File: src/rtl/tcdm2axi_bridge.sv
// TCDM slave to AXI4 master bridge: one single-beat 32-bit access in flight at a time,
// placed on the 64-bit AXI data bus in the lane selected by address bit 2.
module tcdm2axi_bridge #(
    parameter int unsigned AXI_ADDR_WIDTH = 64,
    parameter int unsigned AXI_DATA_WIDTH = 64,
    parameter int unsigned AXI_USER_WIDTH = 6,
    parameter int unsigned AXI_ID_WIDTH   = 6,
    parameter int unsigned AXI_ID         = 0
) (
    input  logic                        clk_i,
    input  logic                        rst_ni,
    input  logic                        tcdm_slave_req_i,
    input  logic [31:0]                 tcdm_slave_add_i,
    input  logic                        tcdm_slave_type_i,
    input  logic [31:0]                 tcdm_slave_data_i,
    input  logic [3:0]                  tcdm_slave_be_i,
    output logic                        tcdm_slave_gnt_o,
    output logic                        tcdm_slave_r_valid_o,
    output logic [31:0]                 tcdm_slave_r_data_o,
    output logic                        tcdm_slave_r_opc_o,
    output logic                        busy_o,
    output logic                        axi_master_aw_valid_o,
    output logic [AXI_ADDR_WIDTH-1:0]   axi_master_aw_addr_o,
    output logic [2:0]                  axi_master_aw_prot_o,
    output logic [3:0]                  axi_master_aw_region_o,
    output logic [7:0]                  axi_master_aw_len_o,
    output logic [2:0]                  axi_master_aw_size_o,
    output logic [1:0]                  axi_master_aw_burst_o,
    output logic                        axi_master_aw_lock_o,
    output logic [3:0]                  axi_master_aw_cache_o,
    output logic [3:0]                  axi_master_aw_qos_o,
    output logic [AXI_ID_WIDTH-1:0]     axi_master_aw_id_o,
    output logic [AXI_USER_WIDTH-1:0]   axi_master_aw_user_o,
    input  logic                        axi_master_aw_ready_i,
    output logic                        axi_master_w_valid_o,
    output logic [AXI_DATA_WIDTH-1:0]   axi_master_w_data_o,
    output logic [AXI_DATA_WIDTH/8-1:0] axi_master_w_strb_o,
    output logic [AXI_USER_WIDTH-1:0]   axi_master_w_user_o,
    output logic                        axi_master_w_last_o,
    input  logic                        axi_master_w_ready_i,
    input  logic                        axi_master_b_valid_i,
    input  logic [1:0]                  axi_master_b_resp_i,
    input  logic [AXI_ID_WIDTH-1:0]     axi_master_b_id_i,
    input  logic [AXI_USER_WIDTH-1:0]   axi_master_b_user_i,
    output logic                        axi_master_b_ready_o,
    output logic                        axi_master_ar_valid_o,
    output logic [AXI_ADDR_WIDTH-1:0]   axi_master_ar_addr_o,
    output logic [2:0]                  axi_master_ar_prot_o,
    output logic [3:0]                  axi_master_ar_region_o,
    output logic [7:0]                  axi_master_ar_len_o,
    output logic [2:0]                  axi_master_ar_size_o,
    output logic [1:0]                  axi_master_ar_burst_o,
    output logic                        axi_master_ar_lock_o,
    output logic [3:0]                  axi_master_ar_cache_o,
    output logic [3:0]                  axi_master_ar_qos_o,
    output logic [AXI_ID_WIDTH-1:0]     axi_master_ar_id_o,
    output logic [AXI_USER_WIDTH-1:0]   axi_master_ar_user_o,
    input  logic                        axi_master_ar_ready_i,
    input  logic                        axi_master_r_valid_i,
    input  logic [AXI_DATA_WIDTH-1:0]   axi_master_r_data_i,
    input  logic [1:0]                  axi_master_r_resp_i,
    input  logic                        axi_master_r_last_i,
    input  logic [AXI_ID_WIDTH-1:0]     axi_master_r_id_i,
    input  logic [AXI_USER_WIDTH-1:0]   axi_master_r_user_i,
    output logic                        axi_master_r_ready_o
);

    localparam int unsigned TCDM_DW  = 32;
    localparam int unsigned TCDM_BEW = TCDM_DW / 8;
    localparam int unsigned STRB_W   = AXI_DATA_WIDTH / 8;

    typedef enum logic [2:0] {IDLE, WRITE, B_WAIT, READ, R_WAIT, RESP} state_e;

    state_e               state_q, state_d;
    logic [TCDM_DW-1:0]   add_q, add_d, data_q, data_d, rdata_q, rdata_d;
    logic [TCDM_BEW-1:0]  be_q, be_d;
    logic                 aw_pend_q, aw_pend_d, w_pend_q, w_pend_d, opc_q, opc_d;
    logic                 armed_q;

    // Next state, request latching and per-channel handshake bookkeeping
    always_comb begin
        state_d          = state_q;
        add_d            = add_q;
        data_d           = data_q;
        be_d             = be_q;
        rdata_d          = rdata_q;
        opc_d            = opc_q;
        aw_pend_d        = aw_pend_q;
        w_pend_d         = w_pend_q;
        tcdm_slave_gnt_o = 1'b0;
        case (state_q)
            IDLE: begin
                tcdm_slave_gnt_o = tcdm_slave_req_i & armed_q;
                if (tcdm_slave_req_i && armed_q) begin
                    add_d  = tcdm_slave_add_i;
                    data_d = tcdm_slave_data_i;
                    be_d   = tcdm_slave_be_i;
                    if (tcdm_slave_type_i) begin
                        state_d = READ;
                    end else begin
                        state_d   = WRITE;
                        aw_pend_d = 1'b1;
                        w_pend_d  = 1'b1;
                    end
                end
            end
            WRITE: begin
                aw_pend_d = aw_pend_q & ~axi_master_aw_ready_i;
                w_pend_d  = w_pend_q & ~axi_master_w_ready_i;
                if (!aw_pend_d && !w_pend_d) state_d = B_WAIT;
            end
            B_WAIT: begin
                if (axi_master_b_valid_i) begin
                    rdata_d = '0;
                    opc_d   = axi_master_b_resp_i[1];
                    state_d = RESP;
                end
            end
            READ: begin
                if (axi_master_ar_ready_i) state_d = R_WAIT;
            end
            R_WAIT: begin
                if (axi_master_r_valid_i) begin
                    rdata_d = add_q[2] ? axi_master_r_data_i[2*TCDM_DW-1:TCDM_DW]
                                       : axi_master_r_data_i[TCDM_DW-1:0];
                    opc_d   = axi_master_r_resp_i[1];
                    state_d = RESP;
                end
            end
            RESP:    state_d = IDLE;
            default: state_d = IDLE;
        endcase
    end

    // armed_q keeps the grant low while reset is asserted
    always_ff @(posedge clk_i or negedge rst_ni) begin
        if (!rst_ni) begin
            state_q   <= IDLE;
            add_q     <= '0;
            data_q    <= '0;
            be_q      <= '0;
            rdata_q   <= '0;
            opc_q     <= 1'b0;
            aw_pend_q <= 1'b0;
            w_pend_q  <= 1'b0;
            armed_q   <= 1'b0;
        end else begin
            state_q   <= state_d;
            add_q     <= add_d;
            data_q    <= data_d;
            be_q      <= be_d;
            rdata_q   <= rdata_d;
            opc_q     <= opc_d;
            aw_pend_q <= aw_pend_d;
            w_pend_q  <= w_pend_d;
            armed_q   <= 1'b1;
        end
    end

    assign busy_o               = (state_q != IDLE);
    assign tcdm_slave_r_valid_o = (state_q == RESP);
    assign tcdm_slave_r_data_o  = rdata_q;
    assign tcdm_slave_r_opc_o   = opc_q;

    assign axi_master_aw_valid_o  = aw_pend_q;
    assign axi_master_aw_addr_o   = AXI_ADDR_WIDTH'(add_q);
    assign axi_master_aw_prot_o   = 3'd0;
    assign axi_master_aw_region_o = 4'd0;
    assign axi_master_aw_len_o    = 8'd0;
    assign axi_master_aw_size_o   = 3'd2;
    assign axi_master_aw_burst_o  = 2'b01;
    assign axi_master_aw_lock_o   = 1'b0;
    assign axi_master_aw_cache_o  = 4'd0;
    assign axi_master_aw_qos_o    = 4'd0;
    assign axi_master_aw_id_o     = AXI_ID_WIDTH'(AXI_ID);
    assign axi_master_aw_user_o   = '0;

    assign axi_master_w_valid_o = w_pend_q;
    assign axi_master_w_data_o  = AXI_DATA_WIDTH'({data_q, data_q});
    assign axi_master_w_strb_o  = add_q[2] ? STRB_W'({be_q, {TCDM_BEW{1'b0}}}) : STRB_W'(be_q);
    assign axi_master_w_user_o  = '0;
    assign axi_master_w_last_o  = 1'b1;
    assign axi_master_b_ready_o = (state_q == B_WAIT);

    assign axi_master_ar_valid_o  = (state_q == READ);
    assign axi_master_ar_addr_o   = AXI_ADDR_WIDTH'(add_q);
    assign axi_master_ar_prot_o   = 3'd0;
    assign axi_master_ar_region_o = 4'd0;
    assign axi_master_ar_len_o    = 8'd0;
    assign axi_master_ar_size_o   = 3'd2;
    assign axi_master_ar_burst_o  = 2'b01;
    assign axi_master_ar_lock_o   = 1'b0;
    assign axi_master_ar_cache_o  = 4'd0;
    assign axi_master_ar_qos_o    = 4'd0;
    assign axi_master_ar_id_o     = AXI_ID_WIDTH'(AXI_ID);
    assign axi_master_ar_user_o   = '0;
    assign axi_master_r_ready_o   = (state_q == R_WAIT);

    // Response ids/users and the low resp bit carry nothing the TCDM side can use
    logic unused_inputs;
    assign unused_inputs = ^{axi_master_b_resp_i[0], axi_master_b_id_i, axi_master_b_user_i,
                             axi_master_r_resp_i[0], axi_master_r_last_i, axi_master_r_id_i,
                             axi_master_r_user_i};

endmodule

File: config.mk
export PLATFORM = asap7
export DESIGN_NAME = tcdm2axi_bridge
export DESIGN_NICKNAME = d
export VERILOG_FILES = /design/src/rtl/tcdm2axi_bridge.sv
export SDC_FILE = /design/constraint.sdc
export NUM_CORES = 1
export LEC_CHECK = 0
export ABC_AREA = 1
export CAP_MARGIN = 10
export CORE_AREA = 1.5 1.5 15.6 15.8
export CORNER = BC
export DETAILED_ROUTE_END_ITERATION = 12
export DIE_AREA = 0 0 17.1 17.3
export DONT_BUFFER_PORTS = 1
export HOLD_SLACK_MARGIN = 5.0
export PLACE_DENSITY = 0.65
export SYNTH_ARGS = -nofsm -noshare
export SYNTH_HDL_FRONTEND = slang
export SYNTH_SLANG_ARGS = --single-unit
File: constraint.sdc
# times in ps, capacitances in fF
create_clock -name clk_i -period 410 [get_ports clk_i]
set_input_delay 41 -clock clk_i [delete_from_list [all_inputs] [get_ports clk_i]]
set_output_delay 41 -clock clk_i [all_outputs]
set_load 0.5 [all_outputs]
==> results of run 1 <==
[sequential cells by signal (all words and copies together) (netlist names)]
name	cells
tcdm_slave_r_opc_o	1
data_q	32
axi_master_w_valid_o	1
axi_master_aw_valid_o	1
add_q	32
armed_q	1
state_q	3
be_q	4
tcdm_slave_r_data_o	32
[power breakdown]
group	internal (W)	switching, W
sequential	0.000622	0.000100
combinational	0.000351	0.000523
clock	0.0000904	0.000140
[routing by layer]
layer,share of wire (%),vias up
M7,0,-
M6,0,0
M5,9.1,0
M4,15,313
M3,42,678
M2,33,3227
M1,-,2259
[cells by family (layout without fill, tap and decap cells)]
| group | Yosys count | in the layout | synth area share (%) |
|---|---|---|---|
| compound gates | 148 | 148 | 17.1 |
| buf+inv | 364 | 288 | 26.2 |
| flops | 107 | 107 | 43.0 |
| other cells | 2 | 261 | 0.0928 |
| simple gates | 138 | 138 | 13.5 |
[worst max-delay path: stages (launching register included)]
cell and delay [ps]:
DFFASRHQNx1 63, NAND2x1 19, NOR2x1 11, BUFx6f 27, AND2x2 45
[Yosys cell counts]
library cell and n:
AND2x2 35, AND2x4 1, AND3x1 65, AO21x1 71, AOI21x1 34, BUFx12f 3, BUFx2 237, BUFx3 2
BUFx4f 1, BUFx6f 9, DFFASRHQNx1 107, INVx1 107, INVx2 3, INVx4 1, INVx8 1, NAND2x1 8
NAND2x2 3, NAND3x1 3, NOR2x1 19, NOR2x2 4, OA21x2 2, OAI21x1 7, OAI22x1 34, TIEHIx1 1
TIELOx1 1
[stage by stage]
stage	total power (W)	worst slack [ps]	hold WS, ps	instances	cell area (sq um)
after global placement	0.00150	164	32.0	874	89.5
after global routing	0.00190	135	5.01	1046	103
after floorplan	0.00159	224	24.1	1018	106
final	0.00183	145	8.33	1046	103
after CTS	0.00183	142	5.90	1039	102
after detailed placement	0.00151	166	31.9	874	89.5
[what timing repair did]
item	CTS	global route
hold buffers	149	7
hold endpoints to repair	212	7
setup buffers	0	0
[area by class of cell]
class,instances,share of cell area [%]
clock buffer,11,1.29
clock inverter,5,0.694
inverter,112,4.94
multi-input combinational,286,28.1
sequential,107,39.4
tap,104,2.94
tie,261,11.1
timing repair buffer,160,11.6
[worst paths after layout]
check / endpoint / cells past startpoint / slack, ps
worst max-delay path: tcdm_slave_gnt_o / 4 / 145
worst min-delay path: add_q[29]$_DFFE_PN0P_ / 3 / 8
worst max register to register: data_q[27]$_DFFE_PN0P_ / 6 / 151
worst min register to register: tcdm_slave_r_data_o[9]$_DFFE_PN0P_ / 1 / 37
max in group asynchronous: be_q[1]$_DFFE_PN0P_ / 3 / 313
min in group asynchronous: tcdm_slave_r_data_o[23]$_DFFE_PN0P_ / 3 / 11
==> summary.txt, run 1 <==
GRT
  • GRT Residual Overflow: 0
  • M2 Track Usage GR: 18.2%
  • M3 usage: 16.0%
  • GR peak layer: M2
  • First-pass GRT wire length: 3.43 mm
  • Largest net degree at the start of global routing: 108
  • M4 Use GR: 6.06%
  • Vias in the first global route: 5994
  • GRT Total Usage: 8.98%

STA
  • Max Transition Viols Final: 0
  • Final Hold Fails: 0
  • Final Skew: 3.79 ps
  • RSZ-0062 raised after global routing: no
  • Max Fclk: 3770 MHz
  • # setup viols final: 0
  • Slew @ Worst Pin: 260 ps
  • Worst rel slew slack: 18.7%
  • Min Tclk post-route: 265 ps
  • Setup_tns: 0 ps
  • Period utilization: 64.7%

Drt
  • # DRC: 0
  • Total wire length: 2.32 mm
  • DR pass1 iterations: 4
  • Wire length on M3: 984 microns
  • Post-route ant nets: 0
  • WL M2: 765 microns
  • M4 WL: 357 microns
  • Via density: 6.19
  • First DRT Iteration DRCs: 132
  • Wire per inst: 2.22 microns
  • Vias post-DR: 6477

Die
  • Height of the die: 17.3 microns
  • DIE WIDTH: 17.1 microns
  • Boundary pin count: 500
  • Die ar.: 296 sq um
  • Core ar.: 197 sq um
  • Rows: 52
  • Starting density of the core: 47.8%

Clock network
  • Clock-pin slew on the worst setup and hold paths: 25 ps
  • Worst-Skew Late Latency: 50 ps
  • CTS tree: done
  • TritonCTS sink count: 107
  • H-tree depth: 3
  • Clock Tree Root: BUFx4
  • Max Root-Sink Buffers: 2
  • CTS Buf Count: 9

Power
  • VDD IR max: 6140 uV
  • Leak Pwr: 41.2 nW
  • PD cells: 17700 nW/um^2

Layout
  • Final core utilization: 52.2%
  • Synthesis-to-layout area growth: 9.20%
  • FF+latch area: 40.6 sq um
  • Multi-input gate area in the final layout: 28.9 sq um
  • Most frequent cells in the layout: BUFx2 (155), TIELOx1 (148), TIEHIx1 (113)
  • Fillers: 998
  • Inserted Diodes: 0
  • Nets: 1107
  • Share of cells above drive strength 1: 24.0%
  • Commonest non-fill, non-tap cell in the layout: BUFx2

Setup path
  • Worst-path maximum fanout: 68
  • CP startpoint kind: flop
  • RR Startpoint: state_q[1]$_DFFE_PN0P_
  • Crit Path Class: reg -> out
  • Required @ worst endpoint: 369 ps
  • CP Data Arrival Time: 224 ps
  • Critical Path Start: state_q[1]$_DFFE_PN0P_
  • Critical Path End Type: output port

Synthesis
  • Yosys cell types: 25
  • Gate Count Post-Synth: 759
  • Mean post-synth cell area: 0.124 sq um
  • FF+latch count, synth: 107
  • Cell taking the most area after synthesis: DFFASRHQNx1
  • YS warnings: 1
  • Top cells by area, synth: DFFASRHQNx1 (43%), BUFx2 (18%), AO21x1 (6.6%)
  • Yosys top cell area share: 43.0%
  • Synthesized area: 94.3 sq um
  • Post-synthesis sequential area ratio: 43.0%

Min path
  • HP Start: tcdm_slave_add_i[29]
  • Hold Crit Class: in -> reg

Run
  • Max Cap Violations: 0

Outcome
  • Status: finished clean

Place
  • DP HPWL: 1.72 mm
  • PortBufs: 0
  • Routability cong.: 0.548
Power figures use the tool's default switching activity.
==> run 2, diff against run 1 <==
- ABC_AREA: 1 -> 0
- CORE_AREA: 1.5 1.5 15.6 15.8 -> 1.5 1.5 15.5 15.7
- DIE_AREA: 0 0 17.1 17.3 -> 0 0 17 17.2
- PLACE_DENSITY: 0.65 -> unset
- clock period: 410 -> 245 ps (I/O delays scaled with it)
==> run 2 against run 1 <==
  * Combinational power rose by 90%
  * Clock skew rose by 0.16 ps
  * Setup slack got worse by 130 ps
  * First-iteration DRC count rose by 16%
  * Sequential share of layout area fell by 2.7 points
  * Synthesized area fell by 2.8%
  * Synthesized cell count fell by 2.0%
  * Clock power rose by 57%
  * Final cell count rose by 12%
  * Critical endpoint is now axi_master_r_ready_o
  * Critical path type unchanged
  * Via count rose by 5.7%
==> summary.txt, run 2 <==
Outcome
  • Status: finished clean (unchanged)

Layout
  • Share of cells above drive strength 1: 37.2% (was 24.0%)
  • Final core utilization: 56.4% (was 52.2%)
  • Nets: 1236 (was 1107)
  • Synthesis-to-layout area growth: 20.8% (was 9.20%)
  • Non-Filler Instances: 1175 (was 1046)
  • Inserted Diodes: 0 (unchanged)
  • Most frequent cells in the layout: BUFx2 (291), TIELOx1 (148), TIEHIx1 (113) (was BUFx2 (155), TIELOx1 (148), TIEHIx1 (113))
  • Commonest non-fill, non-tap cell in the layout: BUFx2 (unchanged)
  • Fillers: 966 (was 998)

Setup path
  • Worst-path maximum fanout: 32 (was 68)
  • CP Data Arrival Time: 202 ps (was 224 ps)
  • FF-to-FF path depth: 6 (unchanged)
  • RR Startpoint: state_q[1]$_DFFE_PN0P_ (unchanged)
  • Crit Path Class: reg -> out (unchanged)
  • Required @ worst endpoint: 221 ps (was 369 ps)
  • Worst r2r dst: add_q[17]$_DFFE_PN0P_ (was data_q[27]$_DFFE_PN0P_)
  • CP startpoint kind: flop (unchanged)
  • FF-to-FF setup slack: 32 ps (was 151 ps)
  • Critical Path Start: state_q[1]$_DFFE_PN0P_ (unchanged)
  • Crit path capture: axi_master_r_ready_o (was tcdm_slave_gnt_o)
  • Critical Path End Type: output port (unchanged)

Synthesis
  • Cell taking the most area after synthesis: DFFASRHQNx1 (unchanged)
  • Adder-Cell Fraction of Synth Area: 0% (unchanged)
  • Yosys cell types: 25 (unchanged)
  • Count leader, synth: BUFx2 (unchanged)
  • Synth top cells by count: BUFx2 (230), DFFASRHQNx1 (107), INVx1 (104) (was BUFx2 (237), DFFASRHQNx1 (107), INVx1 (107))
  • Yosys top cell area share: 44.3% (was 43.0%)
  • Compound-Gate Fraction of Synth Area: 15.8% (was 17.1%)
  • YS warnings: 1 (unchanged)
  • Post-synthesis sequential area ratio: 44.3% (was 43.0%)
  • Ys async rst share: 100% (unchanged)
  • Largest family of logic cells by synthesized area: buffers and inverters (unchanged)
  • Xor and xnor area share after synthesis: 0% (unchanged)
  • Mean post-synth cell area: 0.123 sq um (was 0.124 sq um)
  • Synthesized area: 91.6 sq um (was 94.3 sq um)
  • Gate Count Post-Synth: 744 (was 759)
  • Simple logic cell fraction of the synthesized area: 13.0% (was 13.5%)
  • FF+latch count, synth: 107 (unchanged)
  • Top cells by area, synth: DFFASRHQNx1 (44%), BUFx2 (18%), NOR2x1 (7.4%) (was DFFASRHQNx1 (43%), BUFx2 (18%), AO21x1 (6.6%))
  • Prevailing post-synth register cell: DFFASRHQNx1 (unchanged)

Die
  • DIE WIDTH: 17 microns (was 17.1 microns)
  • Die ar.: 292 sq um (was 296 sq um)
  • Boundary pin count: 500 (unchanged)
  • Height of the die: 17.2 microns (was 17.3 microns)
  • Core ar.: 196 sq um (was 197 sq um)
  • Starting density of the core: 46.7% (was 47.8%)
  • Rows: 52 (unchanged)

STA
  • Period utilization: 92.4%
  • Final Skew: 3.95 ps (was 3.79 ps)
  • Final hold slack: 8.08 ps (was 8.33 ps)
  • Final Hold Fails: 0 (unchanged)
  • Max Transition Viols Final: 0 (unchanged)
  • Worst rel slew slack: 44.0% (was 18.7%)
  • Setup_tns: 0 ps (unchanged)
  • # setup viols final: 0 (unchanged)
  • RSZ-0062 raised after global routing: no (unchanged)
  • Setup WS post-layout: 18.6 ps (was 145 ps)
  • Max Fclk: 4420 MHz
  • Slew @ Worst Pin: 179 ps (was 260 ps)
  • Min Tclk post-route: 226 ps

GRT
  • GR peak layer: M3 (was M2)
  • GRT Residual Overflow: 0 (unchanged)
  • Largest net degree at the start of global routing: 69 (was 108)
  • GRT Total Usage: 9.02% (was 8.98%)
  • Vias in the first global route: 6314 (was 5994)
  • M4 Use GR: 5.74% (was 6.06%)
  • M3 usage: 17.6% (was 16.0%)
  • M2 Track Usage GR: 16.5% (was 18.2%)
  • First-pass GRT wire length: 3.35 mm (was 3.43 mm)

Clock network
  • Max Root-Sink Buffers: 2 (unchanged)
  • H-tree depth: 3 (unchanged)
  • Clock-pin slew on the worst setup and hold paths: 24 ps (was 25 ps)
  • TritonCTS sink count: 107 (unchanged)
  • Worst-Skew Late Latency: 50 ps (about the same)
  • CTS tree: done (unchanged)
  • Clock Tree Root: BUFx4 (unchanged)
  • CTS Buf Count: 9 (unchanged)

Drt
  • Total wire length: 2.40 mm (was 2.32 mm)
  • Wire per inst: 2.04 microns (was 2.22 microns)
  • First DRT Iteration DRCs: 153 (was 132)
  • Vias post-DR: 6848 (was 6477)
  • Post-route ant nets: 0 (unchanged)
  • DR pass1 iterations: 4 (unchanged)
  • Via density: 5.83 (was 6.19)
  • # DRC: 0 (unchanged)

Run
  • Max Cap Violations: 0 (unchanged)

Place
  • Pre-CTS WS: 49.8 ps (was 166 ps)
  • Routability cong.: 0.558 (was 0.548)
  • DP Cell Count: 864 (was 874)
  • PortBufs: 0 (unchanged)
  • DP HPWL: 1.72 mm (about the same)

Power
  • VDD IR max: 6300 uV (was 6140 uV)
  • Leak Pwr: 46.7 nW (was 41.2 nW)
  • PD cells: 29200 nW/um^2 (was 17700 nW/um^2)

Min path
  • Hold Crit Class: in -> reg (unchanged)
==> run 2: cell type report <==
type / count / area (sq um) / share of cell area [%]
Sequential cell: 107 / 40.6 / 36.6
Clock buffer: 10 / 1.09 / 0.988
Multi-Input combinational cell: 278 / 26.4 / 23.8
Tap cell: 104 / 3.03 / 2.74
Timing Repair Buffer: 303 / 22.8 / 20.6
Clock inverter: 6 / 0.787 / 0.711
Tie cell: 261 / 11.4 / 10.3
Inverter: 106 / 4.67 / 4.21
==> run 2: what timing repair did <==
| item | CTS | global route |
|---|---|---|
| setup buffers | 0 | 3 |
| hold buffers | 178 | 114 |
| hold endpoints to repair | 211 | 88 |
| setup endpoints to repair | 0 | 1 |
==> run 2: logic make-up (layout without fill, tap and decap cells) <==
group                  count (synthesis)  in the layout
buffers and inverters                357            425
AO/OA/AOI/OAI                        145            145
AND/OR/NAND/NOR                      133            133
flip-flops                           107            107
other                                  2            261
==> run 2: worst min-delay path by stage <==
stage | startpoint | end | slack [ps] | depth (start not counted)
floorplan | rst_ni | add_q[0]$_DFFE_PN0P_ | 8 | 0
global placement | rst_ni | data_q[30]$_DFFE_PN0P_ | 15 | 0
detailed placement | rst_ni | add_q[15]$_DFFE_PN0P_ | 13 | 0
CTS | axi_master_b_resp_i[1] | tcdm_slave_r_opc_o$_DFFE_PN0P_ | -19 | 3
global route | tcdm_slave_data_i[30] | data_q[30]$_DFFE_PN0P_ | 5 | 4
finish | tcdm_slave_data_i[30] | data_q[30]$_DFFE_PN0P_ | 8 | 4
==> run 2: where the power goes <==
| group | internal, W | switching (W) |
|---|---|---|
| Clock | 0.000126 | 0.000235 |
| Sequential | 0.00102 | 0.000189 |
| Combinational | 0.000916 | 0.000748 |
| Total | 0.00206 | 0.00117 |
==> run 2: metal layers <==
layer  share of wire [%]  wire, microns
M6                     0              0
M2                    31            749
M3                    46           1100
M4                    14            326
M5                   9.0            215
M7                     0              0
==> run 2: metrics by stage <==
| stage | total power [W] | instance area, sq um |
|---|---|---|
| after floorplan | 0.00259 | 103 |
| after global placement | 0.00242 | 87.2 |
| after detailed placement | 0.00243 | 87.2 |
| after CTS | 0.00313 | 102 |
| after global routing | 0.00336 | 111 |
| final | 0.00323 | 111 |
==> run 2: critical path, cell delays in order, from the launching register on <==
cell,delay [ps]
DFFASRHQNx1,47
BUFx3,24
NAND2x1,20
NOR2x1,19
BUFx3,29
==> run 3, diff against run 2 <==
- CORE_AREA: 1.5 1.5 15.5 15.7 -> 1.5 1.5 15.8 16
- DIE_AREA: 0 0 17 17.2 -> 0 0 17.3 17.5
- clock period: 245 -> 290 ps (I/O delays scaled with it)
==> run 3 against run 2 <==
  * The flow now finishes with violations (max-slew violations)
  * Register-to-register slack improved by 25 ps
  * Die area up 3.5%
  * Global-route usage decreased by 0.47 points
  * Sequential power down 13%
  * Worst hold slack lost 1.7 ps
  * Sequential cell count unchanged
  * Count of clock-buffer cells in the layout grew 2
  * Critical path type unchanged
  * Largest cell class unchanged
==> summary.txt, run 3 (synthesized netlist as in run 2, its figures left out) <==
Outcome
  • Status: complete, but fails checks (was finished clean)
  • Failing checks: max-slew violations

Drt
  • Via density: 5.85 (was 5.83)
  • DR pass1 iterations: 3 (was 4)
  • Wire per inst: 2.04 microns (about the same)
  • Total wire length: 2.36 mm (was 2.40 mm)
  • # DRC: 0 (unchanged)
  • First DRT Iteration DRCs: 115 (was 153)
  • Vias post-DR: 6764 (was 6848)
  • Post-route ant nets: 0 (unchanged)

Clock network
  • Clock Tree Root: BUFx4 (unchanged)
  • CTS Buf Count: 9 (unchanged)
  • CTS tree: done (unchanged)
  • TritonCTS sink count: 107 (unchanged)
  • Max Root-Sink Buffers: 2 (unchanged)
  • Setup Buffers After CTS: 0 (unchanged)
  • Worst-Skew Late Latency: 50 ps (about the same)
  • Clock-pin slew on the worst setup and hold paths: 23 ps (was 24 ps)
  • H-tree depth: 3 (unchanged)

STA
  • RSZ-0062 raised after global routing: no (unchanged)
  • Setup_tns: 0 ps (unchanged)
  • Final Hold Fails: 0 (unchanged)
  • Max Fclk: 4180 MHz
  • Worst rel slew slack: -26.7% (was 44.0%)
  • Final Skew: 3.64 ps (was 3.95 ps)
  • # setup viols final: 0 (unchanged)
  • Max Transition Viols Final: 45 (was 0)
  • Slew @ Worst Pin: 405 ps (was 179 ps)
  • Min Tclk post-route: 239 ps
  • Period utilization: 82.4%

Setup path
  • Critical Path End Type: output port (unchanged)
  • Required @ worst endpoint: 261 ps (was 221 ps)
  • Critical Path Start: state_q[2]$_DFFE_PN0P_ (was state_q[1]$_DFFE_PN0P_)
  • RR Startpoint: state_q[2]$_DFFE_PN0P_ (was state_q[1]$_DFFE_PN0P_)
  • Worst path bufs/invs: 1 (was 2)
  • Top delay family on crit path: flip-flops (was buffers and inverters)
  • FF-to-FF setup slack: 57 ps (was 32 ps)
  • Slowest-stage cell, CP: DFFASRHQNx1 (unchanged)
  • Worst-path maximum fanout: 39 (was 32)
  • Worst r2r dst: tcdm_slave_r_data_o[2]$_DFFE_PN0P_ (was add_q[17]$_DFFE_PN0P_)
  • Crit path capture: tcdm_slave_gnt_o (was axi_master_r_ready_o)
  • CP startpoint kind: flop (unchanged)
  • CP Data Arrival Time: 210 ps (was 202 ps)
  • CP peak stage delay: 76 ps (was 47 ps)
  • Crit-path cells: AND5x2, BUFx3 (was BUFx3, NAND2x1, NOR2x1, BUFx3)
  • Crit Path Class: reg -> out (unchanged)
  • FF-to-FF path depth: 6 (unchanged)
  • Worst path depth: 2 (was 4)

GRT
  • Largest net degree at the start of global routing: 100 (was 69)
  • M4 Use GR: 5.64% (was 5.74%)
  • GR peak layer: M2 (was M3)
  • GRT Residual Overflow: 0 (unchanged)
  • M3 usage: 14.8% (was 17.6%)
  • GRT Total Usage: 8.55% (was 9.02%)
  • First-pass GRT wire length: 3.29 mm (was 3.35 mm)
  • Vias in the first global route: 6108 (was 6314)
  • M2 Track Usage GR: 17.5% (was 16.5%)

Layout
  • Commonest non-fill, non-tap cell in the layout: BUFx2 (unchanged)
  • Nets: 1216 (was 1236)
  • Inserted Diodes: 0 (unchanged)
  • Share of cells above drive strength 1: 36.0% (was 37.2%)
  • Most frequent cells in the layout: BUFx2 (277), TIELOx1 (148), TIEHIx1 (113) (was BUFx2 (291), TIELOx1 (148), TIEHIx1 (113))
  • Final core utilization: 53.3% (was 56.4%)
  • Synthesis-to-layout area growth: 18.7% (was 20.8%)

Die
  • Die ar.: 303 sq um (was 292 sq um)
  • Rows: 53 (was 52)
  • Starting density of the core: 44.9% (was 46.7%)
  • DIE WIDTH: 17.3 microns (was 17 microns)
  • Core ar.: 204 sq um (was 196 sq um)
  • Height of the die: 17.5 microns (was 17.2 microns)
  • Boundary pin count: 500 (unchanged)

Place
  • Routability cong.: 0.543 (was 0.558)
  • PortBufs: 0 (unchanged)
  • DP HPWL: 1.72 mm (about the same)

Power
  • PD cells: 24900 nW/um^2 (was 29200 nW/um^2)
  • Leak Pwr: 45.3 nW (was 46.7 nW)
  • VDD IR max: 5520 uV (was 6300 uV)

Min path
  • Hold Crit Class: in -> async (was in -> reg)

Run
  • Max Cap Violations: 0 (unchanged)
==> run 3: repair_timing <==
item | in CTS | in global routing
setup endpoints to repair | 0 | 0
hold buffers | 177 | 100
hold endpoints to repair | 210 | 85
==> run 3: where the power goes <==
part	internal, W	total [W]	switching [W]
clock	0.000129	0.000321	0.000192
sequential	0.000863	0.00105	0.000185
combinational	0.000738	0.00133	0.000596
==> run 3: per-layer routing <==
layer / vias up / routed length (microns) / share of wire (%)
M7: - / 0 / 0
M6: 0 / 0 / 0
M5: 0 / 217 / 9.2
M4: 303 / 312 / 13
M3: 650 / 1000 / 43
M2: 3352 / 822 / 35
M1: 2459 / - / -
==> run 3: worst min-delay path by stage <==
stage                                       start                                  end  slack, ps
final                                      rst_ni                 add_q[6]$_DFFE_PN0P_          6
after global routing      axi_master_r_data_i[21]  tcdm_slave_r_data_o[21]$_DFFE_PN0P_          4
after CTS                  axi_master_b_resp_i[1]       tcdm_slave_r_opc_o$_DFFE_PN0P_        -16
after detailed placement                   rst_ni                 add_q[4]$_DFFE_PN0P_         20
after global placement                     rst_ni                 add_q[7]$_DFFE_PN0P_         20
after floorplan                            rst_ni                 add_q[0]$_DFFE_PN0P_         12
==> run 3: area by class of cell <==
type / count / area [sq um]
well taps: 106 / 3.09
inverters: 106 / 4.67
fillers: 1053 / 95.2
multi-input cells: 278 / 26.4
repair buffers: 283 / 20.9
clock buffers: 12 / 1.40
clock inverters: 4 / 0.394
tie cells: 261 / 11.4
flip-flops and latches: 107 / 40.6
==> run 3: metrics by stage <==
step	hold WS, ps	cells	instance area [sq um]	total power [W]	worst slack (ps)
6_report	6.40	1157	109	0.00270	51.0
5_1_grt	4.41	1157	109	0.00282	39.8
4_1_cts	-15.6	1057	101	0.00266	41.2
3_5_place_dp	20.0	864	86.7	0.00205	71.9
3_3_place_gp	20.0	864	86.7	0.00204	70.6
2_1_floorplan	12.1	1003	103	0.00219	121
==> run 3: worst register-to-register path: stages, from the launching register on <==
cell and delay (ps):
DFFASRHQNx1 76, INVx1 33, AND3x1 23, OA21x2 20, INVx2 28, AO32x1 37
BUFx2 14
